[config.mk]
export PLATFORM = ihp-sg13g2
export DESIGN_NAME = serial_pattern_gen
export DESIGN_NICKNAME = d
export VERILOG_FILES = /design/src/rtl/serial_pattern_gen.sv
export SDC_FILE = /design/constraint.sdc
export NUM_CORES = 1
export LEC_CHECK = 0
export BUFFER_PORTS_ARGS = -buffer_cell sg13g2_buf_4
export CORE_MARGIN = 22
export CORE_UTILIZATION = 56
export DETAILED_ROUTE_END_ITERATION = 10
export PLACE_DENSITY = 0.86
export SYNTH_ARGS = -nofsm -noshare
export SYNTH_HDL_FRONTEND = slang
export SYNTH_SLANG_ARGS = --single-unit
[constraint.sdc]
create_clock -name clk -period 1.2 [get_ports clk]
set_input_delay 0.24 -clock clk [delete_from_list [all_inputs] [get_ports clk]]
set_output_delay 0.24 -clock clk [all_outputs]
set_load 0.01 [all_outputs]
[src/rtl/serial_pattern_gen.sv]
// Serial pattern generator: latches a parallel pattern and shifts it out MSB-first,
// one bit per prescaler period (auto) or per step pulse (manual), one-shot or looping.
module serial_pattern_gen #(
  parameter int WIDTH = 8,
  parameter int DIV   = 4
) (
  input  logic                     clk,
  input  logic                     rst,
  input  logic                     start,
  input  logic                     stop,
  input  logic                     hold,
  input  logic                     repeat_mode,
  input  logic                     manual,
  input  logic                     step,
  input  logic [WIDTH-1:0]         pattern,
  output logic                     x,
  output logic                     bit_tick,
  output logic [$clog2(WIDTH)-1:0] bit_idx,
  output logic                     busy,
  output logic                     done
);

  localparam int IW = $clog2(WIDTH);
  localparam int PW = (DIV > 1) ? $clog2(DIV) : 1;

  typedef enum logic [1:0] {IDLE, RUN, DONE} state_t;

  state_t           state, state_n;
  logic [WIDTH-1:0] shreg, shreg_n;
  logic [WIDTH-1:0] pat_q, pat_q_n;
  logic [PW-1:0]    pcnt, pcnt_n;
  logic [IW-1:0]    bit_idx_n;
  logic             x_n, tick_n, adv;

  always_comb begin
    state_n   = state;
    shreg_n   = shreg;
    pat_q_n   = pat_q;
    pcnt_n    = pcnt;
    bit_idx_n = bit_idx;
    x_n       = x;
    tick_n    = 1'b0;
    adv       = 1'b0;
    if (stop) begin
      state_n   = IDLE;
      x_n       = 1'b0;
      bit_idx_n = '0;
      pcnt_n    = '0;
    end else if (start) begin
      state_n   = RUN;
      pat_q_n   = pattern;
      shreg_n   = pattern;
      x_n       = pattern[WIDTH-1];
      bit_idx_n = '0;
      pcnt_n    = '0;
      tick_n    = 1'b1;
    end else if (state == RUN && !hold) begin
      // Manual mode parks the prescaler at 0 so a return to auto starts a full bit period.
      adv = manual ? step : (pcnt == PW'(DIV - 1));
      if (manual || adv) pcnt_n = '0;
      else               pcnt_n = pcnt + PW'(1);
      if (adv) begin
        if (bit_idx != IW'(WIDTH - 1)) begin
          shreg_n   = shreg << 1;
          x_n       = shreg[WIDTH-2];
          bit_idx_n = bit_idx + IW'(1);
          tick_n    = 1'b1;
        end else if (repeat_mode) begin
          shreg_n   = pat_q;
          x_n       = pat_q[WIDTH-1];
          bit_idx_n = '0;
          tick_n    = 1'b1;
        end else begin
          state_n = DONE;
          x_n     = 1'b0;
        end
      end
    end
  end

  always_ff @(posedge clk) begin
    if (rst) begin
      state    <= IDLE;
      shreg    <= '0;
      pat_q    <= '0;
      pcnt     <= '0;
      bit_idx  <= '0;
      x        <= 1'b0;
      bit_tick <= 1'b0;
    end else begin
      state    <= state_n;
      shreg    <= shreg_n;
      pat_q    <= pat_q_n;
      pcnt     <= pcnt_n;
      bit_idx  <= bit_idx_n;
      x        <= x_n;
      bit_tick <= tick_n;
    end
  end

  assign busy = (state == RUN);
  assign done = (state == DONE);

endmodule

### Word level (Yosys, flattened, before mapping)

Index checks and enable logic that the tools add are counted.
Widths: inputs -> output; s select.

| storage, ports and cells | value |
|---|---|
| register bits | 24 |
| bits of input ports | 16 |
| output and inout port bits | 7 |
| word-level logic and storage cells | 58 |

| cells by class | value |
|---|---|
| $add $sub $neg | 2 |
| eq/ne operators | 6 |
| muxes and demuxes | 24 |
| bitwise logic cells | 3 |
| reduce and logical (&&, ||, !) cells | 15 |

Operator list:

| operator | number |
|---|---|
| $mux 7 | 5 |
| $mux 1 | 16 |
| $reduce_and 4->1 | 3 |
| $mux 3 | 2 |
| $reduce_bool 2->1 | 3 |
| $eq 2x2->1 const B | 2 |
| $ne 2x2->1 const B | 2 |
| $reduce_and 2->1 | 2 |
| $add 3x1->3 const B | 1 |
| $ne 3x3->1 const B | 1 |
| $not 1->1 | 3 |
| $reduce_and 3->1 | 1 |
| $reduce_bool 3->1 | 1 |
| $reduce_or 3->1 | 1 |
| $add 2x1->2 const B | 1 |
| $eq 2x1->1 const B | 1 |
| $mux 2 | 1 |
| $reduce_or 2->1 | 1 |
| $logic_and 1x1->1 | 1 |
| $logic_not 1->1 | 1 |
| $logic_or 1x1->1 | 1 |

### Depth between registers and ports, before layout

Gate-level depths: netlist of run 1.

| depth | value |
|---|---|
| word-level depth | 5 |
| depth in mapped cells | 6 |
| gate-level depth less buffers | 5 |

### Worst setup path before layout of run 1

No wires, ideal clock.

| path | value |
|---|---|
| path type | flip-flop to flip-flop |
| start point | register state[0] |
| end point | register shreg[2] |
| library setup time | 122 ps |
| arrival time | 1,020 ps |
| required time | 1,078 ps |
| slack | 58 ps |
| stages on the path, launching flop included | 6 |
| path buffers | 0 |
| clock period less this slack | 1,142 ps |
| cell sequence | dfrbpq_1 nor2b_2 nor2b_2 nand3b_1 a21oi_2 mux2_1 |

| between the ends | value |
|---|---|
| longest elaborated chain between the ends | 4 |

RTL lines:

| element | line | text |
|---|---|---|
| start, declared | 28 | `state_t state, state_n;` |
| start signal, assigned | 91 | `state <= state_n;` |
| $eq 2x1->1 | -- |  |
| via busy | 19 | `output logic busy,` |
| $logic_and 1x1->1 | 57 | `end else if (state == RUN && !hold) begin` |
| $reduce_bool 2->1 (no source line) | -- |  |
| $reduce_and 4->1 (no source line) | -- |  |
| end signal, assigned | 92 | `shreg <= shreg_n;` |
| end, declared | 29 | `logic [WIDTH-1:0] shreg, shreg_n;` |

The timed path passes the listed nets, and every way through them passes these cells.
A chain may end at the register's enable or synchronous reset.

### Worst setup path in the final report of run 1

| path | value |
|---|---|
| start point | register bit_idx[1] |
| end point | register shreg[2] |

| between the ends | value |
|---|---|
| longest elaborated chain between the ends | 5 |
| elaborated cells between the ends (all ways) | 7 |
| classes of those cells | 1 x eq/ne; 4 x mux; 2 x reduce/logical |

RTL lines:

| element | line | text |
|---|---|---|
| start, declared | 18 | `output logic [$clog2(WIDTH)-1:0] bit_idx,` |
| start signal, assigned | 95 | `bit_idx <= bit_idx_n;` |
| $ne 3x3->1 (*) | 63 | `if (bit_idx != IW'(WIDTH - 1)) begin` |
| $mux 7 | 63 |  |
| $mux 7 | 62 | `if (adv) begin` |
| $mux 7 | 57 |  |
| $mux 7 | 49 | `end else if (start) begin` |

Mark *: on every way between the ends. The rest lies on a longest branch, timed or not. The select of a mux whose other input is x is not followed.

==> impl_results.md, run 1 <==
* Simple-gate share of the synthesized area at 24.9%
* CP max-delay cell: dfrbpq_1
* Fin cells at 206
* Worst slack at placement at 0.0640 ns
* Share of cells above drive strength 1 at 15.5%
* Clock latency at the later pin of the worst-skew pair at 0.20 ns
* Rows at 16
* Final Skew at 0.00374 ns
* Area grow syn2layout at 26.5%
* Clock buffer depth at 2
* WP data arrival at 1.17 ns
* Final setup fails at 0
* DRT Pass-1 Iters at 4
* Initial core utilization at 60.0%
* Wire length on Metal2 at 2280 um
* Slew HR at 92.1%
* Synth area leaders: dfrbpq_1 50%, nand2_1 11%, mux2_1 10%
* Fin. max-slew vios at 0
* Global-route usage over all layers at 5.39%
* Compound-gate portion of the synthesized area at 10.6%
* Count of different cell masters after synthesis at 23
* CTS buffer count at 5
* RD Place Congestion at 0.482
* Type of the most critical hold path: input port to flip-flop
* Total number of vias at 1151
* MaxCap Viol Count at 0
* Mux contribution to synthesized area at 10.1%
* CP top delay family: simple AND/OR/NAND/NOR gates
* Clk root buf: buf_2
* Top Ports at 23
* CP Buf/Inv Count at 1
* WL Metal4 at 231 um
* Main synth FF type: dfrbpq_1
* Die Ht at 109 um
* CP Max Fanout at 7
* Tap cells at 0
* WL Metal3 at 1780 um
* Total wire length at 4300 um
* Max IR drop VDD at 0.00379 V
* Final Net Count at 224
* Min Tclk post-route at 1.09 ns
* Clock transition at path regs at 0.07 ns
* Port Buffers at 22
* Vias in the first global route at 1199
* Post-synth top area cell: dfrbpq_1
* WS Path Type: flip-flop to flip-flop
* Core Util, Final at 75.9%
* Post-synthesis sequential area ratio at 50.4%
* N_diodes at 0
* DR DRC count at 0
* Post-route ant nets at 0
* Hold-fix buffers, CTS at 0
* Initial drt markers at 73
* Synthesized area at 2340 um2
* Post-DR vias/cell at 5.59
* Xor/xnor share of the synthesized area at 0.622%
* Fmax at 919 MHz
* Setup_tns at 0 ns
* Cells after synthesis at 147
* CP cell instances: nand3_1 -> nor2_1 -> nand3b_1 -> a21oi_2 -> buf_8 -> mux2_1
* Avg Cell Area, Syn at 15.9 um2
* Type of destination of the critical path: flip-flop
* Startpoint Class: flip-flop
* Die ar. at 11800 um2
* Pins over their fanout limit at 0
* Final period utilization at 90.7%
* Core Area at 3890 um2
* Synth cell count leaders: 35 x nand2_1, 24 x dfrbpq_1, 19 x a21oi_1
* Final HPWL DP at 3490 um
* Critical Path RT at 1.29 ns
* Largest net degree at the start of global routing at 9
* Final WS setup at 0.112 ns
* Final Hold Viols at 0
* First-pass GRT wire length at 7230 um
* Crit-path max cell delay at 0.25 ns
* Clk sinks at 24
* Final global-route overflow total at 0
* H-Tree Depth at 2
* Synth Register Bits at 24
* Die X at 109 um
* Status: complete, no violations
* CTS tree: built
* P_leak at 76.4 nW
* Largest family of logic cells by synthesized area: simple AND/OR/NAND/NOR gates
* RSZ-0062 raised after global routing: false
* Slew @ Worst Pin at 0.197 ns
* Post-synth top area share at 50.4%
* WL/cell at 20.8 um
* Pwr Density at 501 nW/um2
* Initial antenna violation count at 0
* Count leader, synth: nand2_1
* Placed cell count at 200
* Syn. warnings at 1
* Smallest hold slack at 0.193 ns
-- final cells by class --
class,instances,area (um2)
flip-flops and latches,24,1180
multi-input cells,111,1080
fillers,170,936
repair buffers,36,445
tie cells,24,174
clock buffers,5,45.4
inverters,6,32.7
-- registers in the layout, summed over array words and instances (netlist names) --
register,count
state,2
shreg,7
bit_idx,3
pat_q,8
bit_tick,1
x,1
pcnt,2
-- routing by layer --
layer / share of wire (%) / global-route usage [%] / up-vias
Metal1: - / - / 606
Metal2: 53 / 13.9 / 503
Metal3: 41 / 8.06 / 42
Metal4: 5.4 / 0.442 / 0
Metal5: 0 / 0 / -
-- power breakdown --
group	internal (mW)	total (mW)	switching [mW]
sequential	1.10	1.11	0.00779
combinational	0.0641	0.127	0.0629
clock	0.0837	0.245	0.162
-- path summary, 6_finish.rpt --
| kind | startpoint | endpoint | slack [ns] | depth (start not counted) |
|---|---|---|---|---|
| min | rst | pat_q[7]$_SDFFE_PP0P_ | 0.19 | 2 |
| max reg2reg | bit_idx[1]$_SDFFE_PP0P_ | shreg[2]$_SDFFE_PP0P_ | 0.11 | 6 |
| min reg2reg | pat_q[3]$_SDFFE_PP0P_ | pat_q[3]$_SDFFE_PP0P_ | 0.31 | 2 |
| max | bit_idx[1]$_SDFFE_PP0P_ | shreg[2]$_SDFFE_PP0P_ | 0.11 | 6 |
-- cell families (layout without fill, tap and decap cells) --
logic type / Yosys count / after routing
flip-flops: 24 / 24
buffers and inverters: 11 / 47
other: 1 / 24
multiplexers: 13 / 13
XOR/XNOR: 1 / 1
AND/OR/NAND/NOR: 71 / 71
AO/OA/AOI/OAI: 26 / 26
-- cell usage in the layout, fill, tap and decap left out --
| master | n |
|---|---|
| nand4_1 | 2 |
| dfrbpq_1 | 24 |
| buf_8 | 1 |
| buf_1 | 12 |
| nor2_1 | 10 |
| buf_2 | 5 |
| nand3_1 | 5 |
| xnor2_1 | 1 |
| buf_4 | 23 |
| and2_1 | 2 |
| nand2_1 | 35 |
| o21ai_1 | 4 |
| nor3_1 | 3 |
| inv_1 | 6 |
| a22oi_1 | 1 |
| tiehi | 24 |
| nand2b_1 | 1 |
| nor2b_1 | 9 |
| nor2b_2 | 2 |
| a21oi_2 | 1 |
| a21oi_1 | 19 |
| mux2_1 | 13 |
| and4_1 | 1 |
| a221oi_1 | 1 |
| nand3b_1 | 1 |
-- metrics by stage --
stage | cell area, um2 | power [mW]
after detailed placement | 2880 | 1.25
after floorplan | 2500 | 1.19
after global routing | 2950 | 1.53
final | 2950 | 1.48
after CTS | 2920 | 1.48
after global placement | 2880 | 1.25
-- repair_timing --
action,in CTS,in global routing
gates resized for setup,0,1
endpoints found under the hold margin,0,0
endpoints found under the setup margin,0,7
setup buffers,0,1
Note: power is estimated with default switching activity, not from simulation.
==> run 2, diff against run 1 <==
Settings changed: CORE_UTILIZATION 56 to 50, PLACE_DENSITY 0.86 to 0.81.
Clock period 1.2 ns to 1 ns, I/O delays scaled along.
==> impl_results.md, run 2 (synthesis gave the netlist of run 1 again) <==
* Status: finished with violations
* Failing checks: setup timing
* Slew @ Worst Pin at 0.246 ns (+0.0492 ns)
* Reg2Reg Setup Slack at -0.01 ns (-0.12 ns)
* Fillers at 219 (+29%)
* Min Tclk post-route at 1.01 ns (-0.0783 ns)
* Type of destination of the critical path: flip-flop
* Final global-route overflow total at 0 (unchanged)
* Post-route ant nets at 0 (unchanged)
* DR DRC count at 0 (unchanged)
* Critical Path RT at 1.08 ns (-0.21 ns)
* P_leak at 96.2 nW (+26%)
* Post-DR vias/cell at 5.42 (-3.0%)
* MaxCap Viol Count at 0 (unchanged)
* Die Ht at 112 um (+3.5%)
* Final WS setup at -0.00978 ns (-0.122 ns)
* N_diodes at 0 (unchanged)
* Setup_tns at -0.0263 ns (-0.0263 ns)
* Global-route usage over all layers at 5.42% (+0.027 points)
* RSZ-0062 raised after global routing: true
* Clock latency at the later pin of the worst-skew pair at 0.20 ns (about the same)
* Area grow syn2layout at 32.6%
* Slew HR at 90.2% (-2.0 points)
* CP Max Fanout at 7 (unchanged)
* Clk root buf: buf_2
* Most common cell after layout, fill and taps aside: nand2_1
* Startpoint Class: flip-flop
* Top Ports at 23 (unchanged)
* Clk sinks at 24 (unchanged)
* H-Tree Depth at 2 (unchanged)
* Final Net Count at 236 (+5.4%)
* Max IR drop VDD at 0.00778 V (+110%)
* Rows at 17 (+1)
* Port Buffers at 22 (unchanged)
* WS Path Type: flip-flop to flip-flop
* RD Place Congestion at 0.483 (+0.29%)
* Worst slack at placement at -0.0293 ns (-0.0933 ns)
* WP data arrival at 1.09 ns (-0.08 ns)
* Tap cells at 0 (unchanged)
* Total wire length at 4530 um (+5.4%)
* WL/cell at 20.8 um (-0.44%)
* DP Area at 2960 um2 (+2.9%)
* Largest net degree at the start of global routing at 9 (unchanged)
* Final setup fails at 4 (+4)
* Initial core utilization at 53.3% (-6.7 points)
* Total number of vias at 1182 (+2.7%)
* Fmax at 990 MHz (+7.8%)
* First-pass GRT wire length at 7500 um (+3.7%)
* CTS tree: built
* Max FFs per register at 8 (unchanged)
* DRT Pass-1 Iters at 4 (unchanged)
* Clock transition at path regs at 0.08 ns (about the same)
* Final Hold Viols at 0 (unchanged)
* Final period utilization at 101% (+10 points)
* Post-route cell area at 3100 um2 (+4.9%)
* Vias in the first global route at 1218 (+1.6%)
* Largest regs: pat_q (8), shreg (7), bit_idx (3)
* Fin. max-slew vios at 0 (unchanged)
* CTS buffer count at 5 (unchanged)
* Die ar. at 12600 um2 (+7.1%)
* Biggest register: pat_q
* Type of the most critical hold path: input port to flip-flop
* Initial drt markers at 56 (-23%)
* Pwr Total at 1.79 mW (+21%)
* Pins over their fanout limit at 0 (unchanged)
* Die X at 112 um (+3.5%)
* Share of cells above drive strength 1 at 20.2% (+4.6 points)
* Clock buffer depth at 2 (unchanged)
* Most frequent cells in the layout: 35 x nand2_1, 24 x tiehi, 23 x buf_4, 20 x dfrbpq_1, 19 x a21oi_1
* Final HPWL DP at 3610 um (+3.4%)
* Core Area at 4380 um2 (+13%)
* Pwr Density at 577 nW/um2 (+15%)
* Initial antenna violation count at 0 (unchanged)
* Final Skew at 0.0115 ns (+0.00778 ns)
## run 2: changes by cell type in the layout (fill, tap and decap cells not counted)
cell	before	now
and2_1	2	1
and2_2	0	1
buf_1	12	18
buf_2	5	9
buf_8	1	3
dfrbpq_1	24	20
dfrbpq_2	0	4
nor3_1	3	2
nor3_2	0	1
## run 2: path summary, 6_finish.rpt
path / end / from / depth (start not counted)
worst max-delay path: shreg[2]$_SDFFE_PP0P_ / pcnt[1]$_SDFFE_PP0P_ / 6
worst min-delay path: pat_q[2]$_SDFFE_PP0P_ / rst / 2
worst max register to register: shreg[2]$_SDFFE_PP0P_ / pcnt[1]$_SDFFE_PP0P_ / 6
worst min register to register: pat_q[2]$_SDFFE_PP0P_ / pat_q[2]$_SDFFE_PP0P_ / 2
## run 2: per-stage QoR
step / hold slack, ns / instances / utilization [%]
after floorplan: 0.277 / 170 / -
after global placement: 0.285 / 206 / 67.6
after detailed placement: 0.292 / 206 / 67.6
after CTS: 0.153 / 218 / 70.3
after global routing: 0.146 / 218 / 70.7
final: 0.163 / 218 / 70.7
## run 2: repair_timing
item / 4_1_cts / 5_1_grt
pin swaps: 2 / 4
setup buffers: 7 / 3
endpoints found under the setup margin: 10 / 15
hold buffers: 0 / 0
resized for setup: 4 / 6
cloned: 0 / 0
## run 2: critical path: stages, from the launching register on
cell and delay (ns):
dfrbpq_2 0.22, nand2_1 0.06, o21ai_1 0.11, nand3b_1 0.14, a21oi_2 0.10, buf_8 0.10
mux2_1 0.15
## run 2: per-layer routing
metal | routed length [um] | share of wire, % | vias up | track usage (%)
Metal4 | 97 | 2.1 | 0 | 0.155
Metal3 | 1870 | 41 | 20 | 8.01
Metal2 | 2560 | 57 | 530 | 14.4
Metal5 | 0 | 0 | - | 0
Metal1 | - | - | 632 | -
## run 2: layout make-up
cell class | count | area [um2] | share of cell area (%)
flip-flops and latches | 24 | 1180 | 38.2
multi-input cells | 111 | 1090 | 35.2
repair buffers | 48 | 572 | 18.5
tie cells | 24 | 174 | 5.62
clock buffers | 5 | 45.4 | 1.46
inverters | 6 | 32.7 | 1.05
## run 2: where the power goes
group	internal (mW)	switching, mW	total [mW]
Combinational	0.0826	0.0789	0.162
Sequential	1.32	0.00854	1.33
Clock	0.101	0.197	0.297
==> run 3, diff against run 2 <==
Settings changed: SETUP_SLACK_MARGIN set to 0.2.
==> impl_results.md, run 3 (synthesis gave the netlist of run 1 again) <==
* Post-route cell area at 3310 um2 (+6.9%)
* Clock latency at the later pin of the worst-skew pair at 0.21 ns (about the same)
* Placed cell count at 208 (+0.97%)
* Vias in the first global route at 1224 (+0.49%)
* Pwr Density at 555 nW/um2 (-3.9%)
* Port Buffers at 22 (unchanged)
* Startpoint Class: flip-flop
* Final Skew at 0.00608 ns (-0.00543 ns)
* Failing checks: setup timing
* Clk sinks at 24 (unchanged)
* Setup_tns at -0.0746 ns (-0.0483 ns)
* Max FFs per register at 8 (unchanged)
* CP Max Fanout at 7 (unchanged)
* Fmax at 977 MHz (-1.3%)
* Most frequent cells in the layout: 33 x nand2_1, 28 x buf_1, 24 x tiehi, 19 x dfrbpq_1, 17 x buf_4
* Clock transition at path regs at 0.07 ns (about the same)
* Largest regs: pat_q (8), shreg (7), bit_idx (3)
* Die ar. at 12600 um2 (unchanged)
* Final HPWL DP at 3550 um (-1.8%)
* Initial core utilization at 53.3% (unchanged)
* Die X at 112 um (unchanged)
* CP startpoint: state[0]$_SDFFE_PP0P_
* Slew @ Worst Pin at 0.180 ns (-0.0667 ns)
* Core Area at 4380 um2 (unchanged)
* Clk root buf: buf_2
* Fin cells at 230 (+5.5%)
* DR DRC count at 0 (unchanged)
* Clock buffer depth at 2 (unchanged)
* Type of the most critical hold path: input port to flip-flop
* FF+latch area at 1180 um2 (+0.15%)
* CTS buffer count at 5 (unchanged)
* MaxCap Viol Count at 0 (unchanged)
* Core Util, Final at 75.6% (+4.9 points)
* Global-route usage over all layers at 5.44% (+0.025 points)
* RSZ-0062 raised after global routing: true
* H-Tree Depth at 2 (unchanged)
* Total wire length at 4920 um (+8.6%)
* Min Tclk post-route at 1.02 ns (+0.0135 ns)
* Die Ht at 112 um (unchanged)
* Fillers at 192 (-12%)
* Biggest register: pat_q
* Pwr Total at 1.84 mW (+2.7%)
* Slew HR at 92.8% (+2.7 points)
* Pins over their fanout limit at 0 (unchanged)
* Final WS setup at -0.0233 ns (-0.0135 ns)
* Final global-route overflow total at 0 (unchanged)
* Post-route ant nets at 0 (unchanged)
* Max IR drop VDD at 0.00496 V (-36%)
* First-pass GRT wire length at 7470 um (-0.29%)
* Largest net degree at the start of global routing at 9 (unchanged)
* Critical Path RT at 1.10 ns (+0.02 ns)
* Total number of vias at 1273 (+7.7%)
* WL/cell at 21.4 um (+3.0%)
* Critical R2R Launch: state[0]$_SDFFE_PP0P_
* N_diodes at 0 (unchanged)
* Fin. max-slew vios at 0 (unchanged)
* Most common cell after layout, fill and taps aside: nand2_1
* Worst hold start: rst
* RD Place Congestion at 0.493 (+2.0%)
* Worst slack at placement at 0.000599 ns (+0.0299 ns)
* Hold-fix buffers, CTS at 0 (unchanged)
* Final Net Count at 245 (+3.8%)
* P_leak at 91.4 nW (-5.0%)
* Area of the multi-input gates at 1120 um2 (+2.3%)
* Final Hold Viols at 0 (unchanged)
* Final setup fails at 9 (+5)
* DRT Pass-1 Iters at 4 (unchanged)
* Post-DR vias/cell at 5.53 (+2.1%)
* Smallest hold slack at 0.140 ns (-0.0223 ns)
* Top Ports at 23 (unchanged)
* Tap cells at 0 (unchanged)
* CTS tree: built
* WS Path Type: flip-flop to flip-flop
* DP Area at 2960 um2 (about the same)
* Rows at 17 (unchanged)
* Status: finished with violations
* Area grow syn2layout at 41.8%
* Initial drt markers at 127 (+130%)
* Type of destination of the critical path: flip-flop
* Share of cells above drive strength 1 at 23.5% (+3.3 points)
* Final period utilization at 102% (+1.4 points)
* WP data arrival at 1.12 ns (+0.03 ns)
* Initial antenna violation count at 0 (unchanged)
## run 3: critical path, stage by stage (launching register included)
cell,delay [ns]
dfrbpq_1,0.20
nor2b_2,0.11
nor2b_2,0.12
nand3b_1,0.13
a21oi_2,0.10
buf_8,0.10
mux2_1,0.16
## run 3: path summary, 6_finish.rpt
check	cells past startpoint	slack, ns	end
worst max-delay path	6	-0.02	shreg[6]$_SDFFE_PP0P_
worst min-delay path	2	0.14	pat_q[4]$_SDFFE_PP0P_
worst max register to register	6	-0.02	shreg[6]$_SDFFE_PP0P_
worst min register to register	2	0.31	pat_q[4]$_SDFFE_PP0P_
## run 3: power by group
group | internal (mW) | switching (mW)
logic | 0.0847 | 0.0829
registers | 1.32 | 0.00869
clock network | 0.133 | 0.207
total | 1.54 | 0.299
## run 3: area by class of cell
class,instances,share of cell area (%)
inverters,6,1.15
repair buffers,57,22.1
flip-flops and latches,24,35.8
multi-input cells,111,33.7
clock buffers,8,2.03
tie cells,24,5.26
## run 3: metal layers
layer,track usage (%),routed length [um],part of all wire [%],vias up
Metal3,8.65,2100,43,38
Metal1,-,-,-,652
Metal5,0,0,0,-
Metal4,0,207,4.2,0
Metal2,13.8,2610,53,583
## run 3: timing repair
action,4_1_cts,5_1_grt
endpoints found under the setup margin,20,20
setup buffers,5,9
pin swaps,1,8
resized for setup,12,18
